$ cat src/rtl/fht_but_sched.sv
// Purpose : sequences one fht_but butterfly through every radix-2 stage of an N = 2^LOG_N point FHT.
// Latency : read strobes/addresses registered in the issue cycle t; x0 read at t+1; y0/y1 write at t+LAT.
// Backpressure: none; runs free once started, delay lines shift every cycle and never stall.
//
// Ports:
//   iCLK, iRESET (async, active low), iSTART (sampled in IDLE only)
//   oBUSY / oDONE      : RUN+DRAIN indicator / one-cycle completion pulse
//   oSTAGE / oBANK     : current stage s and read bank s[0] (write bank is ~s[0])
//   oRD_EN_12, oRD_ADDR_1, oRD_ADDR_2, oCOEF_ADDR : x1/x2 reads and twiddle index at issue
//   oRD_EN_0, oRD_ADDR_0                          : x0 read, one cycle after issue
//   oWR_EN, oWR_ADDR_0, oWR_ADDR_1                : y0/y1 write-back, LAT cycles after issue
module fht_but_sched #(
  parameter int LOG_N = 8,
  parameter int LAT   = 3
) (
  input  logic                       iCLK,
  input  logic                       iRESET,
  input  logic                       iSTART,
  output logic                       oBUSY,
  output logic                       oDONE,
  output logic [$clog2(LOG_N)-1:0]   oSTAGE,
  output logic                       oBANK,
  output logic                       oRD_EN_12,
  output logic [LOG_N-1:0]           oRD_ADDR_1,
  output logic [LOG_N-1:0]           oRD_ADDR_2,
  output logic [LOG_N-2:0]           oCOEF_ADDR,
  output logic                       oRD_EN_0,
  output logic [LOG_N-1:0]           oRD_ADDR_0,
  output logic                       oWR_EN,
  output logic [LOG_N-1:0]           oWR_ADDR_0,
  output logic [LOG_N-1:0]           oWR_ADDR_1
);

  localparam int SW = $clog2(LOG_N);
  localparam int BW = LOG_N - 1;
  localparam int DW = $clog2(LAT + 1);
  localparam logic [BW-1:0]    BMAX = '1;
  localparam logic [LOG_N-1:0] ONE  = LOG_N'(1);

  typedef enum logic [1:0] {
    IDLE  = 2'd0,
    RUN   = 2'd1,
    DRAIN = 2'd2,
    DONE  = 2'd3
  } state_t;

  // One slot of the write-back delay line.
  typedef struct packed {
    logic             en;
    logic [LOG_N-1:0] a0;
    logic [LOG_N-1:0] a1;
  } dl_t;

  state_t         state, state_nxt;
  logic [SW-1:0]  s, s_nxt;
  logic [BW-1:0]  b, b_nxt;
  logic [DW-1:0]  d, d_nxt;

  // Issue-stage values computed from the next (s, b) so they are registered
  // on the same edge that enters RUN for that butterfly.
  logic             issue_nxt;
  logic [LOG_N-1:0] bw, h, kmask, k, base;
  logic [LOG_N-1:0] a0_nxt, a1_nxt, a2_nxt;
  logic [BW-1:0]    coef_nxt;
  logic [31:0]      sh;

  logic             rd12_q;
  logic [LOG_N-1:0] a0_q, a1_q, a2_q;
  logic [BW-1:0]    coef_q;
  dl_t              pipe [LAT];

  // State register
  always_ff @(posedge iCLK or negedge iRESET) begin
    if (!iRESET) begin
      state <= IDLE;
      s     <= '0;
      b     <= '0;
      d     <= '0;
    end else begin
      state <= state_nxt;
      s     <= s_nxt;
      b     <= b_nxt;
      d     <= d_nxt;
    end
  end

  // Next-state logic
  always_comb begin
    state_nxt = state;
    s_nxt     = s;
    b_nxt     = b;
    d_nxt     = d;
    case (state)
      IDLE: begin
        if (iSTART) begin
          state_nxt = RUN;
          s_nxt     = '0;
          b_nxt     = '0;
        end
      end
      RUN: begin
        if (b == BMAX) begin
          state_nxt = DRAIN;
          d_nxt     = '0;
        end else begin
          b_nxt = b + BW'(1);
        end
      end
      DRAIN: begin
        if (d == DW'(LAT - 1)) begin
          if (s == SW'(LOG_N - 1)) begin
            state_nxt = DONE;
          end else begin
            state_nxt = RUN;
            s_nxt     = s + SW'(1);
            b_nxt     = '0;
          end
        end else begin
          d_nxt = d + DW'(1);
        end
      end
      default: state_nxt = IDLE;
    endcase
  end

  // Output logic: butterfly addressing for the next issue slot.
  // Group base g*2h is b with its low s bits cleared, shifted up by one.
  always_comb begin
    issue_nxt = (state_nxt == RUN);
    bw        = {1'b0, b_nxt};
    h         = ONE << s_nxt;
    kmask     = h - ONE;
    k         = bw & kmask;
    base      = (bw & ~kmask) << 1;
    sh        = 32'(LOG_N - 1) - 32'(s_nxt);
    a0_nxt    = '0;
    a1_nxt    = '0;
    a2_nxt    = '0;
    coef_nxt  = '0;
    if (issue_nxt) begin
      a0_nxt   = base | k;
      a1_nxt   = base + h + k;
      // Mirror partner (h-k) mod h, so k=0 pairs with itself (addr2 = addr1).
      a2_nxt   = base + h + ((h - k) & kmask);
      // k < 2^s, so the shifted index always fits in LOG_N-1 bits.
      coef_nxt = k[BW-1:0] << sh;
    end
  end

  // Issue registers and the fixed-length delay line behind them.
  always_ff @(posedge iCLK or negedge iRESET) begin
    if (!iRESET) begin
      rd12_q <= 1'b0;
      a0_q   <= '0;
      a1_q   <= '0;
      a2_q   <= '0;
      coef_q <= '0;
      for (int i = 0; i < LAT; i++) pipe[i] <= '0;
    end else begin
      rd12_q  <= issue_nxt;
      a0_q    <= a0_nxt;
      a1_q    <= a1_nxt;
      a2_q    <= a2_nxt;
      coef_q  <= coef_nxt;
      pipe[0] <= '{en: rd12_q, a0: a0_q, a1: a1_q};
      for (int i = 1; i < LAT; i++) pipe[i] <= pipe[i-1];
    end
  end

  assign oBUSY      = (state == RUN) || (state == DRAIN);
  assign oDONE      = (state == DONE);
  assign oSTAGE     = s;
  assign oBANK      = s[0];
  assign oRD_EN_12  = rd12_q;
  assign oRD_ADDR_1 = a1_q;
  assign oRD_ADDR_2 = a2_q;
  assign oCOEF_ADDR = coef_q;
  assign oRD_EN_0   = pipe[0].en;
  assign oRD_ADDR_0 = pipe[0].a0;
  assign oWR_EN     = pipe[LAT-1].en;
  assign oWR_ADDR_0 = pipe[LAT-1].a0;
  assign oWR_ADDR_1 = pipe[LAT-1].a1;

endmodule

$ cat config.mk
export PLATFORM = asap7
export DESIGN_NAME = fht_but_sched
export DESIGN_NICKNAME = d
export VERILOG_FILES = /design/src/rtl/fht_but_sched.sv
export SDC_FILE = /design/constraint.sdc
export NUM_CORES = 1
export LEC_CHECK = 0
export BUFFER_PORTS_ARGS = -buffer_cell BUFx2_ASAP7_75t_R
export CORE_MARGIN = 1
export CORE_UTILIZATION = 30
export CORNER = WC
export DETAILED_ROUTE_END_ITERATION = 10
export HOLD_SLACK_MARGIN = 3.0
export SLEW_MARGIN = 20
export SYNTH_ARGS = -nofsm -noshare
export SYNTH_HDL_FRONTEND = slang
export SYNTH_SLANG_ARGS = --single-unit
export TNS_END_PERCENT = 30
$ cat constraint.sdc
# times in ps, capacitances in fF
create_clock -name iCLK -period 760 [get_ports iCLK]
set_clock_uncertainty 20 [all_clocks]
set_input_delay 76 -clock iCLK [delete_from_list [all_inputs] [get_ports iCLK]]
set_output_delay 76 -clock iCLK [all_outputs]
set_load 0.5 [all_outputs]
* Word level (Yosys, flattened, before mapping) *
Cells that the tools add are included.

word-level totals
  logic and storage cells = 68
  flip-flop bits (word level) = 97
  input bits = 3
  output and inout bits = 56

cells by class
  reduce and logical (&&, ||, !) cells = 4
  mux-type cells = 21
  add/subtract/negate cells = 9
  bitwise gates (word level) = 5
  shift-type cells = 2
  equal/unequal tests = 9

operators with widths
  kind                 number
  $mux 7               5
  $shl 7x32->7         1
  $add 8x8->8          3
  $mux 8               3
  $pmux 7 s3           1
  $mux 2               6
  $mux 3               3
  $and 7x8->8          1
  $and 8x8->8          1
  $or 8x8->8           1
  $shl 1x3->8 const A  1
  $sub 8x1->8 const B  1
  $sub 8x8->8          1
  $add 7x1->7 const B  1
  $and 7x7->7          1
  $eq 7x7->1 const B   1
  $not 7->7            1
  $eq 2x2->1 const B   3
  $pmux 2 s3           1
  $pmux 3 s2           1
  $eq 2x1->1 const B   2
  $ne 2x2->1 const B   2
  $pmux 2 s2           1
  $sub 3x3->4 const A  1
  7 further kinds      7

* Longest topological paths before layout *
Gate-level depths: netlist (run 1).

  depth in word-level cells = 11
  gate-level depth with buffers = 12
  gate-level depth less buffers = 9

* Worst setup path after synthesis (run 1) *
Ideal clock, no wire load.

  path kind = reg2reg
  start point = register d[0]
  end point = register a2_q[3], in the netlist oRD_ADDR_2[3]
  required time = 707.6 ps
  setup time = 32.4 ps
  cell stages (with the launch flop) = 11
  clock period less this slack = 609.0 ps
  arrival time = 556.6 ps
  slack = 151.0 ps
  buffers on the path = 2
  cell sequence = DFFASRHQNx1 > INVx1 > OR4x1 > AO32x1 > BUFx2 > AND2x2 > OR4x1 > NAND2x1 > XOR2x1 > OA211x2 > BUFx6f

on the way
  cells in the longest elaborated chain, start to end = 10
  elaborated cells on any way between the ends = 18
  classes of those cells = add/sub: 4; eq/ne: 2; shift: 1; mux: 7; bitwise: 4

RTL lines
  item                                               RTL line  source
  from (decl)                                        57        logic [DW-1:0] d, d_nxt;
  from (signal assigned)                             83        d <= d_nxt;
  $eq 2x2->1 (*)                                     110       if (d == DW'(LAT - 1)) begin
  $mux 3                                             110
  $pmux 3 s2                                         93        case (state)
  $shl 1x3->8                                        131       h = ONE << s_nxt;
  $sub 8x1->8                                        132       kmask = h - ONE;
  $and 7x8->8 / $not 7->7 (equally long branches)    133, 134
  $sub 8x8->8 / $and 7x7->7 (equally long branches)  144, 134
  $and 8x8->8 / $add 8x8->8 (equally long branches)  144       a2_nxt = base + h + ((h - k) & kmask);
  $add 8x8->8                                        144
  $mux 8 (*)                                         140       if (issue_nxt) begin
  net a2_nxt[3]                                      63        logic [LOG_N-1:0] a0_nxt, a1_nxt, a2_nxt;
  to (signal assigned)                               163       a2_q <= a2_nxt;
  to (decl)                                          68        logic [LOG_N-1:0] a0_q, a1_q, a2_q;

Mark *: on every way through the listed nets, which the timed path passes. The rest lies on a longest branch.
A chain may end at the register's enable or synchronous reset.

* Worst setup path after layout (run 1) *
  start point = register state[0]
  end point = register a2_q[6], in the netlist oRD_ADDR_2[6]

on the way
  cells in the longest elaborated chain, start to end = 9
  elaborated cells on any way between the ends = 20
  classes of those cells = add/sub: 4; eq/ne: 3; shift: 1; mux: 7; bitwise: 4; reduce/logical: 1

RTL lines
  item                                                  RTL line  source
  from (decl)                                           54        state_t state, state_nxt;
  from (signal assigned)                                80        state <= state_nxt;
  $eq 2x2->1 / $logic_not 2->1 (equally long branches)  93
  $pmux 3 s2                                            93
  $shl 1x3->8                                           131
  $sub 8x1->8                                           132
  $and 7x8->8 / $not 7->7 (equally long branches)       133, 134
  $sub 8x8->8 / $and 7x7->7 (equally long branches)     144, 134
  $and 8x8->8 / $add 8x8->8 (equally long branches)     144
  $add 8x8->8                                           144
  $mux 8 (*)                                            140
  net a2_nxt[6]                                         63

Marked as above.

==> results.py, run 1 <==
metrics = {
    "outcome": {
        "run_status": "finished clean",
    },
    "floorplanning": {
        "placementRows": 53,
        "die_height_um": 16.5,
        "ios": 59,
        "die_area_um2": 271,
        "core_region_area_um2": 206,
        "floorplan.die.width_um": 16.5,
        "floorplan.initialDensity": 0.305,
    },
    "drt": {
        "detail_route.iter0.violations": 173,
        "vias": 3784,
        "drt-wirelength-per-cell_um": 1.64,
        "drt_wl_total_mm": 1.07,
        "remaining_drc_errors": 0,
        "post_drt_via_cell_ratio": 5.81,
        "first_drt_pass_iteration_count": 3,
        "postRouteAntennaNets": 0,
    },
    "logic_synthesis": {
        "synth.top_cell.area_share": 0.573,
        "post_synth_most_frequent_cells": "DFFASRHQNx1 (95), INVx1 (93), BUFx2 (39), OA21x2 (22)",
        "ys_async_sr_fraction": 1.00,
        "cell_area_after_technology_mapping_um2": 62.9,
        "synth-warning-count": 1,
        "syn-mean-instance-area_um2": 0.150,
        "yosys_register_bits": 95,
        "seq_area_frac_synth": 0.573,
        "post_synth_main_area_contributors": "DFFASRHQNx1 (57%), INVx1 (6.5%), BUFx2 (4.5%)",
        "synth.most_common_cell": "DFFASRHQNx1",
        "ys_dominant_reg_cell": "DFFASRHQNx1",
        "post_synth_num_cell_types": 39,
        "yosysTopAreaCell": "DFFASRHQNx1",
        "postSynthCellCount": 418,
    },
    "sta": {
        "fin_ws_ps": 93.7,
        "tightestPinTransition_ps": 231,
        "hold_violations": 0,
        "max_slew_margin": 0.277,
        "rsz0062_at_grt": "false",
        "highest_achievable_clock_rate_mhz": 1500,
        "setup_tns_ps": 0,
        "setup_viol_count_final": 0,
        "finalCritPeriodShare": 0.877,
        "final.min_clock_period_ps": 666,
        "maxSlewViolCount": 0,
    },
    "critical_path": {
        "worst_ep_required_time_ps": 810,
        "worst_path_max_fanout": 15,
        "crit_path_frequent_cell": "OA21x2",
        "critical_path_arrival_ps": 716,
        "critical_path_class": "flop to flop",
        "category_of_the_worst_setup_path_launch_point": "flop",
        "cp_cell_instances": "BUFx2 > AND3x1 > AO221x1 > INVx3 > OA21x2 > AO32x1 > AND4x1 > XNOR2x1 > OA21x2",
        "cpPeakStageDelay_ps": 156,
        "cp-end-kind": "flop",
        "worst_path_max_delay_cell": "DFFASRHQNx1",
    },
    "cts": {
        "clock_sink_count": 95,
        "tritoncts_clock_tree": "done",
        "clockBufferDepth": 2,
        "tritoncts.num_buffers": 9,
        "cts.clk_slew.worst_paths_ps": 50,
        "ctsHtreeMaxLevel": 3,
        "cts_resized": 0,
        "cts_root_buf": "BUFx4",
        "insertion_delay_ps": 99,
    },
    "layout": {
        "layout-drive-gt1-share": 0.277,
        "nets": 543,
        "layoutNonFillerInstCount": 651,
        "postLayoutCoreUtil": 0.356,
        "post-route-cell-area_um2": 73.5,
        "n_antenna_cell": 0,
        "area_growth_pct": 16.9,
    },
    "placement": {
        "globalplace.congestion": 0.536,
        "place_hpwl_um": 798,
        "dpl-instance-area_um2": 70.8,
        "dpl_worst_slack_ps": 112,
        "place.port_buffers": 58,
        "place_inst": 634,
    },
    "global_route": {
        "grt_use_total": 0.0501,
        "global_route_wire_length_before_repair_mm": 1.73,
        "grt_pass1_vias": 3554,
        "pin_count_of_the_biggest_net_entering_global_routing": 61,
        "remaining_global_route_overflow": 0,
    },
    "pwr": {
        "p_leak_nw": 662,
        "power_per_cell_area_mw_per_mm2": 5570,
        "worst_case_vdd_ir_drop_uv": 1310,
    },
    "worst_hold_path": {
        "hold_class": "input port to async pin",
    },
    "run": {
        "max_cap_viol_count": 0,
    },
}
[worst max-delay path: cells and delay by family, from the launching register on]
kind	cells	cell delay [ps]
XOR/XNOR	1	35
AO/OA/AOI/OAI	4	207
AND/OR/NAND/NOR	2	99
flip-flops	1	156
buffers and inverters	2	116
[repair_timing]
item,CTS,global route
setup buffers,0,0
hold buffers,1,0
endpoints found under the hold margin,58,0
[area by class of cell]
class                      instances  area (µm²)
tie                               95        4.16
timing repair buffer              66        4.86
multi-input combinational        173        18.2
fill                             994         133
tap                              106        3.09
clock buffer                       9       0.919
sequential                        95        36.0
clock inverter                     7        1.66
inverter                         100        4.58
[stage by stage]
step	hold slack, ps	total power, mW
after floorplan	27.8	0.323
after global placement	47.2	0.344
after detailed placement	47.8	0.347
after CTS	14.1	0.414
after global routing	9.17	0.428
final	7.34	0.409
[where the power goes]
part / switching (mW) / internal, mW
clock network: 0.0452 / 0.0231
registers: 0.0192 / 0.168
logic: 0.0776 / 0.0758
[metal layers]
metal  wire [µm]  global-route usage
M4           106              0.0185
M2           391               0.112
M3           548               0.102
M5            22              0.0119
M7             0                   0
M6             0                   0
[layout by cell type (no fill, tap or decap), types with 2 or more instances in the layout]
cell           n
AND2x2        17
AND3x1        18
AND4x1         4
AO21x1        18
AO221x1        4
AO22x1         2
AO32x1         6
BUFx2         64
BUFx4         10
CKINVDCx5p33   2
DFFASRHQNx1   95
INVx1         93
INVx2          3
INVx3          3
INVx4          2
NAND2x1       12
NAND3x1        3
NOR2x1         8
NOR3x1         3
OA211x2        9
OA21x2        22
OAI21x1        7
OAI22x1        3
OR2x2          7
OR3x1         10
OR4x1          5
OR5x1          4
TIEHIx1       95
XNOR2x2        2
[flip-flops by register name (all words and copies together) (netlist names)]
| name | count |
|---|---|
| oRD_EN_0 | 1 |
| d | 2 |
| oWR_ADDR_1 | 8 |
| a0_q | 8 |
| oWR_ADDR_0 | 8 |
| oRD_ADDR_0 | 8 |
| oRD_ADDR_1 | 7 |
| b | 7 |
| oCOEF_ADDR | 7 |
| state | 2 |
| pipe | 25 |
| oSTAGE | 3 |
| oRD_EN_12 | 1 |
| oRD_ADDR_2 | 7 |
| oWR_EN | 1 |
[final timing paths]
kind                       startpoint             to  slack [ps]  cells past startpoint
max                          state[0]  oRD_ADDR_2[6]          94                      9
min                            iRESET  oWR_ADDR_0[3]           7                      2
max reg2reg                  state[0]  oRD_ADDR_2[6]          94                      9
min reg2reg                  pipe[28]  oWR_ADDR_0[3]          39                      1
max in group asynchronous      iRESET  oRD_ADDR_0[3]         502                      3
min in group iCLK            pipe[28]  oWR_ADDR_0[3]          39                      1
[cell families (layout without fill, tap and decap cells)]
kind of cell | after synthesis | in the layout | synth area share
buffers and inverters | 149 | 182 | 0.137
DFF | 95 | 95 | 0.573
xor gates and xnor gates | 4 | 4 | 0.0107
and+or+nand+nor | 94 | 94 | 0.147
AOI/OAI and AO/OA | 75 | 75 | 0.132
other | 1 | 95 | 0.000696
Power figures use the tool's default switching activity.
==> run 2, diff against run 1 <==
--- a/config.mk
+++ b/config.mk
@@ -5,6 +5,7 @@
 export SDC_FILE = /design/constraint.sdc
 export NUM_CORES = 1
 export LEC_CHECK = 0
+export ABC_AREA = 1
 export BUFFER_PORTS_ARGS = -buffer_cell BUFx2_ASAP7_75t_R
 export CORE_MARGIN = 1
 export CORE_UTILIZATION = 30
==> run 2 against run 1 <==
Compared with the run above:
- maximum frequency fell by 6.6%
- flip-flop and latch count stayed put
- final area up 2.6%
- non-clock buffer count shrank 3
- worst hold slack worse by 0.51 ps
- setup slack lost 47 ps
- highest routed layer unchanged
==> results.py, run 2 <==
metrics = {
    "floorplanning": {
        "ios": 59,
        "floorplan.initialDensity": 0.306,
        "floorplan.die.width_um": 16.6,
        "die_height_um": 16.6,
        "core_region_area_um2": 208,
        "die_area_um2": 275,
        "placementRows": 53,
    },
    "cts": {
        "cts.clk_slew.worst_paths_ps": 49,
        "tritoncts_clock_tree": "done",
        "ctsHtreeMaxLevel": 3,
        "insertion_delay_ps": 99,
        "clockBufferDepth": 2,
        "clock_sink_count": 95,
        "cts_root_buf": "BUFx4",
        "tritoncts.num_buffers": 9,
    },
    "placement": {
        "place.port_buffers": 58,
        "globalplace.congestion": 0.548,
        "place_hpwl_um": 800,
    },
    "run": {
        "max_cap_viol_count": 0,
    },
    "logic_synthesis": {
        "post_synth_main_area_contributors": "DFFASRHQNx1 (57%), INVx1 (7.6%), AOI21x1 (4.0%)",
        "synth_xor_xnor_area_share": 0,
        "yosys.area_share.adder": 0,
        "ys_dominant_reg_cell": "DFFASRHQNx1",
        "postSynthCellCount": 440,
        "synth.top_cell.area_share": 0.565,
        "yosys_register_bits": 95,
        "seq_area_frac_synth": 0.565,
        "syn-mean-instance-area_um2": 0.145,
        "yosysTopAreaCell": "DFFASRHQNx1",
        "cell_area_after_technology_mapping_um2": 63.7,
        "post_synth_num_cell_types": 29,
        "synth.most_common_cell": "INVx1",
        "synth_compound_gate_area_share": 0.147,
        "post_synth_most_frequent_cells": "INVx1 (111), DFFASRHQNx1 (95), BUFx2 (30), NAND2x1 (28), NOR2x1 (26)",
        "synth-warning-count": 1,
        "ys_async_sr_fraction": 1.00,
        "synth_comb_area_leader": "simple AND/OR/NAND/NOR gates",
        "synthSimpleGateAreaFrac": 0.153,
    },
    "drt": {
        "postRouteAntennaNets": 0,
        "detail_route.iter0.violations": 75,
        "detailroute.wirelength.m3_um": 523,
        "drt-wirelength-per-cell_um": 1.54,
        "post_drt_via_cell_ratio": 5.48,
        "drt_wl_total_mm": 1.05,
        "dr_wl_m4_um": 87,
        "remaining_drc_errors": 0,
        "first_drt_pass_iteration_count": 4,
        "vias": 3734,
        "sum_of_routed_wire_segments_on_m2_um": 413,
    },
    "layout": {
        "nets": 574,
        "area_growth_pct": 18.3,
        "layout.area.seq_um2": 36.0,
        "registers.top_by_ff_count": "pipe",
        "layout-drive-gt1-share": 0.243,
        "fillerInstances": 989,
        "largest_register_ff_count": 25,
        "multi_input_area_um2": 19.1,
        "layout_commonest_cell": "INVx1",
        "n_antenna_cell": 0,
        "mostFrequentLayoutCells": "INVx1 (111), DFFASRHQNx1 (95), TIEHIx1 (95)",
    },
    "sta": {
        "rsz0062_at_grt": "false",
        "finalHoldWorstSlack_ps": 6.83,
        "final.min_clock_period_ps": 714,
        "finalCritPeriodShare": 0.939,
        "max_slew_margin": 0.329,
        "hold_violations": 0,
        "maxSlewViolCount": 0,
        "setup_viol_count_final": 0,
        "setup_tns_ps": 0,
        "highest_achievable_clock_rate_mhz": 1400,
        "tightestPinTransition_ps": 215,
    },
    "critical_path": {
        "critical_path_arrival_ps": 765,
        "category_of_the_worst_setup_path_launch_point": "flop",
        "critical_path_class": "flop to flop",
        "worst_ep_required_time_ps": 811,
        "cp-end-kind": "flop",
        "worst_path_max_fanout": 13,
    },
    "global_route": {
        "remaining_global_route_overflow": 0,
        "grt_pass1_vias": 3394,
        "global_route_wire_length_before_repair_mm": 1.70,
        "grt_use_total": 0.0482,
        "pin_count_of_the_biggest_net_entering_global_routing": 58,
    },
    "outcome": {
        "run_status": "finished clean",
    },
    "pwr": {
        "power_per_cell_area_mw_per_mm2": 2360,
        "worst_case_vdd_ir_drop_uv": 893,
        "finalPower_mw": 0.178,
        "p_leak_nw": 715,
    },
    "worst_hold_path": {
        "hold_class": "input port to async pin",
    },
}
run 2: metal layers:
layer | track usage | share of wire
M2 | 0.111 | 0.39
M3 | 0.0930 | 0.50
M4 | 0.0197 | 0.083
M5 | 0.0138 | 0.023
M6 | 0 | 0
M7 | 0 | 0
run 2: cells by family (layout without fill, tap and decap cells):
group	Yosys count	after routing
other	1	95
AO/OA/AOI/OAI	86	86
AND/OR/NAND/NOR	99	99
buffers and inverters	159	201
flip-flops	95	95
run 2: timing repair:
action	in CTS	in global routing
setup buffers	0	0
gates resized for setup	0	0
setup endpoints to repair	0	0
hold buffers	1	0
hold endpoints to repair	56	0
run 2: report_power, final:
group | leakage (nW) | switching, mW | internal, mW
registers | 248 | 0.000932 | 0.0930
logic | 438 | 0.00952 | 0.00504
clock network | 29.7 | 0.0456 | 0.0231
total | 715 | 0.0561 | 0.121
run 2: final timing paths:
| check | from | endpoint | slack [ps] | depth (start not counted) |
|---|---|---|---|---|
| max | state[0] | oRD_ADDR_2[3] | 46 | 11 |
| min | iRESET | oWR_EN | 7 | 2 |
| max reg2reg | state[0] | oRD_ADDR_2[3] | 46 | 11 |
| min reg2reg | a0_q[7] | oRD_ADDR_0[7] | 39 | 1 |
| max in group asynchronous | iRESET | oRD_ADDR_2[4] | 532 | 3 |
| min in group iCLK | iSTART | state[0] | 35 | 5 |
run 2: cell type report:
cell class | count | area share
Clock inverter | 7 | 0.0248
Timing Repair Buffer | 63 | 0.0615
Sequential cell | 95 | 0.478
Tap cell | 106 | 0.0410
Inverter | 122 | 0.0739
Tie cell | 95 | 0.0551
Clock buffer | 9 | 0.0122
Multi-Input combinational cell | 185 | 0.253
run 2: worst max-delay path: stages, from the launching register on:
cell	delay (ps)
DFFASRHQNx1	148
INVx4	31
NOR2x2	34
OAI21x1	27
OAI21x1	87
NOR2x2	83
NAND2x2	53
AOI21x1	49
AO21x1	50
NAND2x1	31
AND2x2	37
AO21x2	28
run 2: per-stage QoR:
step,setup slack (ps),instances,cell area (µm²),utilization
2_1_floorplan,175,534,67.8,-
3_3_place_gp,81.2,665,72.5,0.349
3_5_place_dp,62.2,665,72.5,0.349
4_1_cts,47.8,682,75.3,0.362
5_1_grt,16.3,682,75.3,0.362
6_report,46.3,682,75.3,0.362
==> run 3, diff against run 2 <==
--- a/config.mk
+++ b/config.mk
@@ -5,11 +5,11 @@
 export SDC_FILE = /design/constraint.sdc
 export NUM_CORES = 1
 export LEC_CHECK = 0
-export ABC_AREA = 1
 export BUFFER_PORTS_ARGS = -buffer_cell BUFx2_ASAP7_75t_R
 export CORE_MARGIN = 1
 export CORE_UTILIZATION = 30
 export CORNER = WC
+export CTS_BUF_LIST = BUFx2_ASAP7_75t_R
 export DETAILED_ROUTE_END_ITERATION = 10
 export HOLD_SLACK_MARGIN = 3.0
 export SLEW_MARGIN = 20
==> constraint.sdc (replaced) <==
# times in ps, capacitances in fF
create_clock -name iCLK -period 730 [get_ports iCLK]
set_clock_uncertainty 20 [all_clocks]
set_input_delay 73 -clock iCLK [delete_from_list [all_inputs] [get_ports iCLK]]
set_output_delay 73 -clock iCLK [all_outputs]
set_load 0.5 [all_outputs]
==> run 3 against run 2 <==
Compared with the run above:
- via count grew 4.2%
- worst hold slack improved by 20 ps
- total power is 140% higher
- core utilization down 0.41 points
- setup slack worse by 5.7 ps
- sequential share of layout area increased by 0.91 points
- register-to-register slack worse by 6 ps
- first-iteration DRC count is 150% higher
- critical endpoint is now oRD_ADDR_2[6]
- combinational power rose to 11 times the previous value
- final area fell by 1.9%
- maximum frequency increased by 3.5%
- clock-buffer cell count did not move
==> results.py, run 3 (synthesis gave the netlist of run 1 again) <==
metrics = {
    "global_route": {
        "grt_use_total": 0.0501,
        "grt_util_m2": 0.111,
        "pin_count_of_the_biggest_net_entering_global_routing": 28,
        "grt_pass1_vias": 3503,
        "globalRoutem4Util": 0.0221,
        "most_utilized_layer_in_the_global_route_result": "M2",
        "remaining_global_route_overflow": 0,
        "global_route_wire_length_before_repair_mm": 1.73,
        "grt.m3_usage": 0.103,
    },
    "pwr": {
        "power_per_cell_area_mw_per_mm2": 5680,
        "worst_case_vdd_ir_drop_uv": 1570,
        "finalPower_mw": 0.420,
        "p_leak_nw": 670,
    },
    "drt": {
        "remaining_drc_errors": 0,
        "postRouteAntennaNets": 0,
        "drt_wl_total_mm": 1.07,
        "drt-wirelength-per-cell_um": 1.64,
        "first_drt_pass_iteration_count": 4,
        "detail_route.iter0.violations": 187,
        "post_drt_via_cell_ratio": 5.94,
        "vias": 3892,
    },
    "critical_path": {
        "cp-end-kind": "flop",
        "timing.reg2reg.setup_slack_ps": 41,
        "critical_path_class": "flop to flop",
        "worst_ep_required_time_ps": 793,
        "reg2regPathDepth": 9,
        "worst_r2r_endpoint": "oRD_ADDR_2[6]",
        "worst_path_max_fanout": 16,
        "r2r-start": "d[0]",
        "critical_path_arrival_ps": 752,
        "category_of_the_worst_setup_path_launch_point": "flop",
    },
    "cts": {
        "cts_root_buf": "BUFx2",
        "tritoncts_clock_tree": "done",
        "post-cts-setup-buffers": 0,
        "ctsHtreeMaxLevel": 3,
        "tritoncts.num_buffers": 9,
        "clockBufferDepth": 2,
        "cts_resized": 0,
        "insertion_delay_ps": 111,
        "clock_sink_count": 95,
        "cts.clk_slew.worst_paths_ps": 85,
    },
    "layout": {
        "postLayoutCoreUtil": 0.358,
        "layoutNonFillerInstCount": 655,
        "mostFrequentLayoutCells": "DFFASRHQNx1 (95), TIEHIx1 (95), INVx1 (93)",
        "layout-drive-gt1-share": 0.282,
        "n_antenna_cell": 0,
        "largest_register_ff_count": 25,
        "area_growth_pct": 17.6,
        "registers.top_by_ff_count": "pipe",
        "nets": 547,
        "fillerInstances": 972,
    },
    "floorplanning": {
        "die_height_um": 16.5,
        "core_region_area_um2": 206,
        "ios": 59,
        "placementRows": 53,
        "floorplan.initialDensity": 0.305,
        "floorplan.die.width_um": 16.5,
        "die_area_um2": 271,
    },
    "sta": {
        "setup_tns_ps": 0,
        "hold_violations": 0,
        "maxSlewViolCount": 0,
        "max_slew_margin": 0.507,
        "final.min_clock_period_ps": 689,
        "finalCritPeriodShare": 0.944,
        "tightestPinTransition_ps": 158,
        "setup_viol_count_final": 0,
        "fin_ws_ps": 40.7,
        "rsz0062_at_grt": "false",
        "highest_achievable_clock_rate_mhz": 1450,
    },
    "placement": {
        "place.port_buffers": 58,
        "place_inst": 635,
        "dpl_worst_slack_ps": 67.9,
        "globalplace.congestion": 0.549,
        "place_hpwl_um": 798,
    },
    "run": {
        "max_cap_viol_count": 0,
    },
    "outcome": {
        "run_status": "finished clean",
    },
    "worst_hold_path": {
        "hold_class": "input port to async pin",
    },
}
==> run 3: timing repair <==
item,CTS,global route
setup endpoints to repair,0,0
hold buffers,4,0
hold endpoints to repair,34,0
==> run 3: through the flow <==
step / hold WS, ps / instance area [µm²]
floorplan: 24.8 / 67.0
global placement: 47.3 / 70.7
detailed placement: 47.6 / 71.4
CTS: 23.3 / 73.9
global route: 17.3 / 73.9
finish: 26.9 / 73.9
==> run 3: worst max-delay path, stage by stage (launching register included) <==
cell and delay [ps]:
DFFASRHQNx1 139, INVx1 57, OR4x1 72, OA21x2 69, INVx2 66, OA21x2 59
AO32x1 49, AND4x1 56, XNOR2x1 34, OA21x2 38
==> run 3: metal layers <==
metal / vias up / part of all wire / wire [µm]
M7: - / 0 / 0
M6: 0 / 0 / 0
M5: 0 / 0.020 / 21
M4: 31 / 0.11 / 119
M3: 239 / 0.51 / 547
M2: 2182 / 0.36 / 384
M1: 1440 / - / -
==> run 3: worst max-delay path by stage <==
stage                     start             to  slack [ps]  cells after the start
final                      d[0]  oRD_ADDR_2[6]          41                      9
after CTS                  d[0]  oRD_ADDR_2[6]          50                      9
after floorplan            d[0]  oRD_ADDR_2[3]         121                     10
after global routing       d[0]  oRD_ADDR_2[6]          23                      9
after detailed placement   d[0]  oRD_ADDR_2[6]          68                      9
after global placement     d[0]  oRD_ADDR_2[6]          78                      9
==> run 3: power by group <==
| part | internal (mW) | switching [mW] |
|---|---|---|
| clock | 0.0171 | 0.0472 |
| combinational | 0.0795 | 0.0821 |
| sequential | 0.175 | 0.0187 |
==> run 3: cell type report <==
cell class | instances | area (µm²) | share of cell area
Inverter | 100 | 4.58 | 0.0619
Clock buffer | 9 | 0.656 | 0.00887
Clock inverter | 7 | 1.63 | 0.0221
Timing Repair Buffer | 70 | 5.63 | 0.0761
Sequential cell | 95 | 36.0 | 0.487
Tap cell | 106 | 3.09 | 0.0418
Multi-Input combinational cell | 173 | 18.2 | 0.246
Tie cell | 95 | 4.16 | 0.0562
